$ cat config.mk
export PLATFORM = ihp-sg13g2
export DESIGN_NAME = div_iterative
export DESIGN_NICKNAME = d
export VERILOG_FILES = /design/src/rtl/div_iterative.sv
export SDC_FILE = /design/constraint.sdc
export NUM_CORES = 1
export LEC_CHECK = 0
export BUFFER_PORTS_ARGS = -buffer_cell sg13g2_buf_4
export CAP_MARGIN = 10
export CELL_PAD_IN_SITES_DETAIL_PLACEMENT = 0
export CELL_PAD_IN_SITES_GLOBAL_PLACEMENT = 1
export CORE_MARGIN = 20
export CORE_UTILIZATION = 35
export DETAILED_ROUTE_END_ITERATION = 7
export PLACE_DENSITY_LB_ADDON = 0.1
export SETUP_SLACK_MARGIN = 0.1
export SLEW_MARGIN = 20
export SYNTH_ARGS = -nofsm -noshare
export SYNTH_HDL_FRONTEND = slang
export SYNTH_SLANG_ARGS = --single-unit
$ cat constraint.sdc
create_clock -name clk -period 2.65 [get_ports clk]
set_input_delay 0 -clock clk [delete_from_list [all_inputs] [get_ports clk]]
set_output_delay 0 -clock clk [all_outputs]
set_load 0.1 [all_outputs]
$ cat src/rtl/div_iterative.sv
// Radix-2 restoring divider: one quotient bit per clock, one operation in flight, valid/ready on both ends.
// Define DIV_SIGNED_EN for two's-complement operands (truncating division, remainder follows the dividend's sign).
module div_iterative #(
  parameter int W  = 24,
  parameter int CW = 5
) (
  input  logic         clk,
  input  logic         rst,
  input  logic         in_valid,
  output logic         in_ready,
  input  logic [W-1:0] dividend,
  input  logic [W-1:0] divisor,
  output logic         out_valid,
  input  logic         out_ready,
  output logic [W-1:0] quotient,
  output logic [W-1:0] remainder,
  output logic         div_by_zero
);

  typedef enum logic [1:0] {IDLE, RUN, DONE} state_t;

  state_t        r_state;
  logic [CW-1:0] r_cnt;
  logic [W-1:0]  r_work;
  logic [W-1:0]  r_dvsr;
  logic [W:0]    r_prem;
  logic          r_in_ready;
  logic          r_out_valid;
  logic          r_dbz;
  logic [W-1:0]  r_quot;
  logic [W-1:0]  r_rem;

  logic [W-1:0]  w_a_mag;
  logic [W-1:0]  w_b_mag;
  logic [W+1:0]  w_shift;
  logic [W+1:0]  w_diff;
  logic          w_ge;
  logic [W:0]    w_prem_nxt;
  logic [W-1:0]  w_work_nxt;
  logic          w_last;
  logic [W-1:0]  w_q_fin;
  logic [W-1:0]  w_r_fin;

  // The extra top bit of the shift keeps the trial subtraction's sign visible.
  assign w_shift    = {r_prem, r_work[W-1]};
  assign w_diff     = w_shift - {2'b00, r_dvsr};
  assign w_ge       = ~w_diff[W+1];
  assign w_prem_nxt = w_ge ? w_diff[W:0] : w_shift[W:0];
  assign w_work_nxt = {r_work[W-2:0], w_ge};
  assign w_last     = (r_cnt == CW'(W - 1));

`ifdef DIV_SIGNED_EN
  logic r_sign_q;
  logic r_sign_r;

  function automatic logic [W-1:0] f_neg_if(input logic [W-1:0] v, input logic neg);
    return neg ? (~v + 1'b1) : v;
  endfunction

  // The most-negative operand's magnitude still fits W unsigned bits.
  assign w_a_mag = f_neg_if(dividend, dividend[W-1]);
  assign w_b_mag = f_neg_if(divisor, divisor[W-1]);
  assign w_q_fin = r_dbz ? '1 : f_neg_if(w_work_nxt, r_sign_q);
  assign w_r_fin = f_neg_if(w_prem_nxt[W-1:0], r_sign_r);

  always_ff @(posedge clk) begin
    if (r_state == IDLE && in_valid) begin
      r_sign_q <= dividend[W-1] ^ divisor[W-1];
      r_sign_r <= dividend[W-1];
    end
  end
`else
  assign w_a_mag = dividend;
  assign w_b_mag = divisor;
  assign w_q_fin = w_work_nxt;
  assign w_r_fin = w_prem_nxt[W-1:0];
`endif

  always_ff @(posedge clk) begin
    if (rst) begin
      r_state     <= IDLE;
      r_cnt       <= '0;
      r_quot      <= '0;
      r_rem       <= '0;
      r_dbz       <= 1'b0;
      r_out_valid <= 1'b0;
      r_in_ready  <= 1'b1;
    end else begin
      case (r_state)
        IDLE: begin
          if (in_valid) begin
            r_work     <= w_a_mag;
            r_dvsr     <= w_b_mag;
            r_prem     <= '0;
            r_dbz      <= (divisor == '0);
            r_cnt      <= '0;
            r_state    <= RUN;
            r_in_ready <= 1'b0;
          end
        end
        RUN: begin
          r_work <= w_work_nxt;
          r_prem <= w_prem_nxt;
          r_cnt  <= r_cnt + 1'b1;
          if (w_last) begin
            r_state     <= DONE;
            r_out_valid <= 1'b1;
            r_quot      <= w_q_fin;
            r_rem       <= w_r_fin;
          end
        end
        DONE: begin
          if (out_ready) begin
            r_state     <= IDLE;
            r_out_valid <= 1'b0;
            r_in_ready  <= 1'b1;
          end
        end
        default: begin
          r_state     <= IDLE;
          r_out_valid <= 1'b0;
          r_in_ready  <= 1'b1;
        end
      endcase
    end
  end

  assign in_ready    = r_in_ready;
  assign out_valid   = r_out_valid;
  assign quotient    = r_quot;
  assign remainder   = r_rem;
  assign div_by_zero = r_dbz;

endmodule

==> results of run 1 <==
-- area by class of cell --
cell class	instances	area share [%]
flip-flops and latches	131	36.1
clock inverters	3	0.0918
clock buffers	49	8.46
multi-input cells	609	33.7
repair buffers	214	15.5
inverters	26	0.806
tie cells	131	5.35
-- through the flow --
step                hold WS, ns  std cells  power [mW]  worst slack [ns]
floorplan                0.0956        958        4.53             0.632
global placement          0.170       1060        4.84             0.366
detailed placement        0.168       1060        4.84             0.282
CTS                       0.141       1163        7.46             0.281
global route              0.140       1163        7.76             0.122
finish                    0.160       1163        7.40             0.300
-- kinds of logic after synthesis --
| logic type | after synthesis | share of synthesized area (%) |
|---|---|---|
| and+or+nand+nor | 296 | 19.1 |
| AOI/OAI and AO/OA | 252 | 18.8 |
| DFF | 131 | 48.4 |
| buffers and inverters | 87 | 6.45 |
| xor gates and xnor gates | 44 | 4.81 |
| muxes | 17 | 2.37 |
| other | 1 | 0.0547 |
-- final timing paths --
path                            slack, ns                  endpoint               startpoint  cells after the start
worst max register to register       0.30   r_prem[1]$_SDFFCE_PN0P_  r_prem[2]$_SDFFCE_PN0P_                     12
worst max-delay path                 0.30   r_prem[1]$_SDFFCE_PN0P_  r_prem[2]$_SDFFCE_PN0P_                     12
worst min-delay path                 0.16  quotient[2]$_SDFFE_PP0P_                      rst                      3
worst min register to register       0.29      r_work[13]$_DFFE_PP_     r_work[13]$_DFFE_PP_                      2
-- placed cells by master, fill, tap and decap left out, types with 2 or more instances in the layout --
cell and instances:
or3_2 2, a22oi_1 8, or3_1 2, dfrbpq_1 131, nand3b_1 2, o21ai_1 107, a21oi_1 98, xnor2_1 37
dlygate4sd3_1 51, buf_2 3, and4_1 3, buf_1 58, nand3_1 12, buf_4 102, a21oi_2 18, a21o_1 8
nor2b_1 23, mux2_1 14, nand2b_1 27, mux2_2 3, nand2_1 129, xor2_1 7, buf_8 33, a221oi_1 13
and2_1 25, nor4_1 11, nor2_1 29, nor2b_2 3, tiehi 131, buf_16 16, nor3_1 12, nand4_1 6
nor4_2 2, inv_1 28
-- state kept, by name, summed over array words and instances (netlist names) --
name	cells
quotient	24
in_ready	1
r_dvsr	24
out_valid	1
r_state	2
r_cnt	5
div_by_zero	1
r_prem	25
remainder	24
r_work	24
-- worst min-delay path, delay by kind of cell --
family / cells / cell delay, ns
compound gates: 1 / 0.04
buf+inv: 2 / 0.46
-- metal layers --
metal   track usage (%)  vias up  wire (um)
Metal2             16.4     2826      14800
Metal5                0        -          0
Metal1                -     3476          -
Metal4           0.0159        0        349
Metal3             11.8       57      13200
-- power by group --
group / internal [mW] / switching, mW
registers: 3.06 / 0.235
clock network: 1.79 / 0.750
logic: 0.703 / 0.857
total: 5.56 / 1.84
-- repair_timing --
item,in CTS,in global routing
setup buffers,0,0
hold buffers,51,0
endpoints found under the hold margin,68,0
==> out/metrics.cfg, run 1 <==
[run_status]
status=finished with violations
violations=fanout limit

[floorplan]
io_pins=103
fp.dieH_um=235
fp.dieW_um=235
start_util_pct=36.1
taps=0
dieArea_mm2=0.0551
fp.coreArea_mm2=0.0367
rows=50

[clock_network]
root_buffer=buf_8
clk_latency_ns=0.37
cts.path.max_buffers=3
cts_sinks=131
htreeDepth=5
cts_made_buffers=49
cts_tree=built
clkSlewWorstSetupHoldPaths_ns=0.03
cts_resized=0

[finish]
area_delta_synth_final_pct=34.0
drive_gt1_share_pct=16.3
antennaDiodeCount=0
multi_input_area_mm2=0.00599
layout.nets=1214
finalCoreUtilization_pct=48.4
seq_area_mm2=0.00642
final_area_mm2=0.0178
filler_cell_count=2188

[logic_synthesis]
syn_area_per_cell_um2=16.0
synth-seq-area-share_pct=48.4
synth_top_cell_area_share_pct=48.4
ys_ff_latch=131
yosysUniqueCellTypes=43
yosys_warnings=1
yosysTopAreaCell=dfrbpq_1
netlist_top_cells_count=131 x dfrbpq_1, 129 x nand2_1, 107 x o21ai_1
yosys_most_used_dff=dfrbpq_1
synth_cells=828
synthTopCellsByArea=dfrbpq_1 48%, o21ai_1 7.3%, nand2_1 7.1%
syn-cell-area_mm2=0.0133
yosysMostFrequentCell=dfrbpq_1

[placement]
place_area_mm2=0.0154
io_buffers=102
dp.final_hpwl_um=22200
gp_congestion=0.521

[detailed_routing]
dr.first_iter.drc_count=175
dr_total_vias=6359
drtPass1Iterations=4
viasPerCell=5.47
drt-total-wl_um=28400
final_antenna_net_count=0
drc=0
wl_per_cell_um=24.4

[setup_path]
start_kind=flip-flop
critPathSlowestCell=buf_1
path_max_fanout=8
cp_top_family=compound AO/OA/AOI/OAI gates
cp.required_ns=2.88
worstPathCellList=inv_1 -> a221oi_1 -> a221oi_1 -> or3_2 -> a21oi_2 -> nor4_2 -> nor4_2 -> mux2_2 -> buf_1 -> a21oi_1 -> xnor2_1 -> o21ai_1
critPathMaxStageDelay_ns=0.26
critical_path_arrival_ns=2.58
critical_path_class=flip-flop to flip-flop
endpoint_kind=flip-flop
crit_buf_inv=2

[timing]
slew_violations=0
tightest_slew_ns=0.427
setup_viol=0
fin_worst_skew_ns=0.0111
fmax_mhz=426
rsz0062_at_grt=no
hold_viol_final=0
maxSlewHeadroom_pct=83.0
finalSetupTns_ns=0
drv_fanout=1
timing.final.crit_period_ns=2.35
finalCritPeriodShare_pct=88.7

[power_and_ir_drop]
peakVddDrop_mv=13.9
leakagePower_nw=1300
p_per_area_mw_per_mm2=416

[hold_path]
hold_class=primary input to flip-flop

[run]
maxCapViolations=0

[global_route]
grt_max_degree=17
grt.overflow.total=0
antenna_found_initial=0
first_global_vias=6854
grt_util_all_layers_pct=6.95
grt_pass1_wl_um=44300

Power figures use the tool's default switching activity.
==> run 2: changes to the inputs <==
ABC_AREA = 1   (was unset)
==> out/metrics.cfg, run 2 <==
[run_status]
status=finished with violations
violations=fanout limit, setup timing

[clock_network]
cts_tree=built
clk_latency_ns=0.37
cts_made_buffers=49
root_buffer=buf_8
cts.path.max_buffers=3
clkSlewWorstSetupHoldPaths_ns=0.02
htreeDepth=5
cts_sinks=131

[timing]
slew_violations=0
drv_fanout=1
finalSetupTns_ns=-0.202
rsz0062_at_grt=yes
timing.final.crit_period_ns=2.72
hold_viol_final=0
maxSlewHeadroom_pct=88.1
fmax_mhz=367
fin_ws_ns=-0.0715
fin_worst_skew_ns=0.00698
setup_viol=5
finalCritPeriodShare_pct=103
tightest_slew_ns=0.298

[logic_synthesis]
synth_compound_area_share_pct=18.1
synth_cells=825
syn-cell-area_mm2=0.0126
yosys_most_used_dff=dfrbpq_1
synth-seq-area-share_pct=51.1
yosysTopAreaCell=dfrbpq_1
synth_xor_area_share_pct=2.54
synth_top_cell_area_share_pct=51.1
synthTopCellsByArea=dfrbpq_1 51%, o21ai_1 12%, nand2_1 8.4%
synth-simple-area-share_pct=18.5
yosys_warnings=1
yosysUniqueCellTypes=32
yosysMostFrequentCell=o21ai_1
synth_mux_area_share_pct=0.867
syn_area_per_cell_um2=15.2
synth_comb_area_leader=simple AND/OR/NAND/NOR gates
netlist_top_cells_count=162 x o21ai_1, 146 x nand2_1, 131 x dfrbpq_1
ys_ff_latch=131

[setup_path]
cp_top_family=buffers and inverters
start_kind=flip-flop
cp.required_ns=2.89
reg2reg_depth=36
crit_buf_inv=21
critPathMaxStageDelay_ns=0.19
critical_path_class=flip-flop to flip-flop
critical_path_arrival_ns=2.96
endpoint_kind=flip-flop
r2r-end=r_prem[8]$_SDFFCE_PN0P_
crit_path_start=r_dvsr[0]$_DFFE_PP_
r2r_start=r_dvsr[0]$_DFFE_PP_
critPathSlowestCell=dfrbpq_2
crit_top_cell=buf_1
worst-r2r-setup-slack_ns=-0.07
path_max_fanout=2

[placement]
io_buffers=102
gp_congestion=0.504
place_ws_ns=0.0162
dp.final_hpwl_um=19700

[finish]
antennaDiodeCount=0
layout_common_cells=162 x o21ai_1, 131 x tiehi, 130 x nand2_1
filler_cell_count=2059
final_common_cell=o21ai_1
layout.nets=1295
largest_reg_flops=25
area_delta_synth_final_pct=43.4
regMostFlops=r_prem
drive_gt1_share_pct=18.4

[floorplan]
start_util_pct=35.9
fp.dieW_um=229
rows=49
fp.dieH_um=229
fp.coreArea_mm2=0.0350
dieArea_mm2=0.0526
io_pins=103
taps=0

[global_route]
antenna_found_initial=0
first_global_vias=6565
grt_pass1_wl_um=41600
grt.overflow.total=0
grt_max_degree=17
grt_util_all_layers_pct=6.83

[power_and_ir_drop]
p_per_area_mw_per_mm2=432
peakVddDrop_mv=6.83
leakagePower_nw=1190

[hold_path]
hold_class=primary input to flip-flop
holdPathStages=3
hold_path_startpoint=rst
min_to=r_state[0]$_SDFFE_PP0P_

[detailed_routing]
viasPerCell=5.07
metal3_length_um=11300
drt-total-wl_um=26400
dr.first_iter.drc_count=218
wl_per_cell_um=21.2
final_antenna_net_count=0
wl_metal2_um=14700
drc=0
metal4WireLength_um=396
drtPass1Iterations=4
dr_total_vias=6312

[run]
maxCapViolations=0

-- run 2: changes by cell type in the layout (fill, tap and decap cells not counted), moves of 9 or more --
cell / delta
xnor2_1: -18
nand3_1: +14
inv_1: +59
nand2_2: +45
o21ai_1: +55
buf_1: +53
a221oi_1: -11
and2_1: -24
nor3_1: -10
nor2b_1: -17
a21oi_2: -14
nor2_1: +9
a21oi_1: -27
-- run 2: power breakdown --
part / switching [mW] / internal, mW
clock: 0.740 / 1.79
sequential: 0.133 / 3.01
combinational: 1.08 / 1.02
total: 1.95 / 5.82
-- run 2: worst max path at each step --
stage                            endpoint  depth (start not counted)
6_report          r_prem[8]$_SDFFCE_PN0P_                         36
3_5_place_dp   remainder[20]$_SDFFE_PP0P_                         26
4_1_cts        remainder[18]$_SDFFE_PP0P_                         30
2_1_floorplan   remainder[3]$_SDFFE_PP0P_                         28
5_1_grt           r_prem[8]$_SDFFCE_PN0P_                         36
3_3_place_gp   remainder[20]$_SDFFE_PP0P_                         26
-- run 2: final cells by class --
| type | count | area, um2 | area share (%) |
|---|---|---|---|
| Clock inverter | 3 | 16.3 | 0.0907 |
| Multi-Input combinational cell | 558 | 5100 | 28.3 |
| Inverter | 86 | 475 | 2.64 |
| Timing Repair Buffer | 286 | 3540 | 19.7 |
| Clock buffer | 49 | 1500 | 8.35 |
| Sequential cell | 131 | 6420 | 35.7 |
| Tie cell | 131 | 951 | 5.28 |
-- run 2: cell families (layout without fill, tap and decap cells) --
group / Yosys count / count (layout)
mux: 6 / 6
flops: 131 / 131
other cells: 1 / 131
buf+inv: 135 / 424
simple gates: 283 / 283
xor+xnor: 22 / 22
compound gates: 247 / 247
-- run 2: repair_timing --
action / 4_1_cts / 5_1_grt
hold buffers: 52 / 0
setup endpoints to repair: 36 / 50
resized for setup: 4 / 38
setup buffers: 53 / 21
pin swaps: 5 / 23
hold endpoints to repair: 61 / 0
-- run 2: stage by stage --
stage | hold slack, ns | utilization, % | std cells | instance area, um2 | total power, mW
finish | 0.170 | 51.4 | 1244 | 18000 | 7.77
global placement | 0.168 | 42.4 | 1066 | 14900 | 4.75
global route | 0.142 | 51.4 | 1244 | 18000 | 8.17
floorplan | 0.0994 | - | 955 | 13500 | 4.58
detailed placement | 0.167 | 42.4 | 1066 | 14900 | 4.75
CTS | 0.147 | 50.3 | 1223 | 17600 | 7.49
-- run 2: metal layers --
layer	vias up	track usage (%)	share of wire (%)
Metal1	3518	-	-
Metal2	2731	17.1	56
Metal3	63	10.8	43
Metal4	0	0.134	1.5
Metal5	-	0	0
-- run 2: worst min-delay path, cell delays in order --
cell and delay [ns]:
dlygate4sd3_1 0.35, buf_4 0.11, a21oi_1 0.04
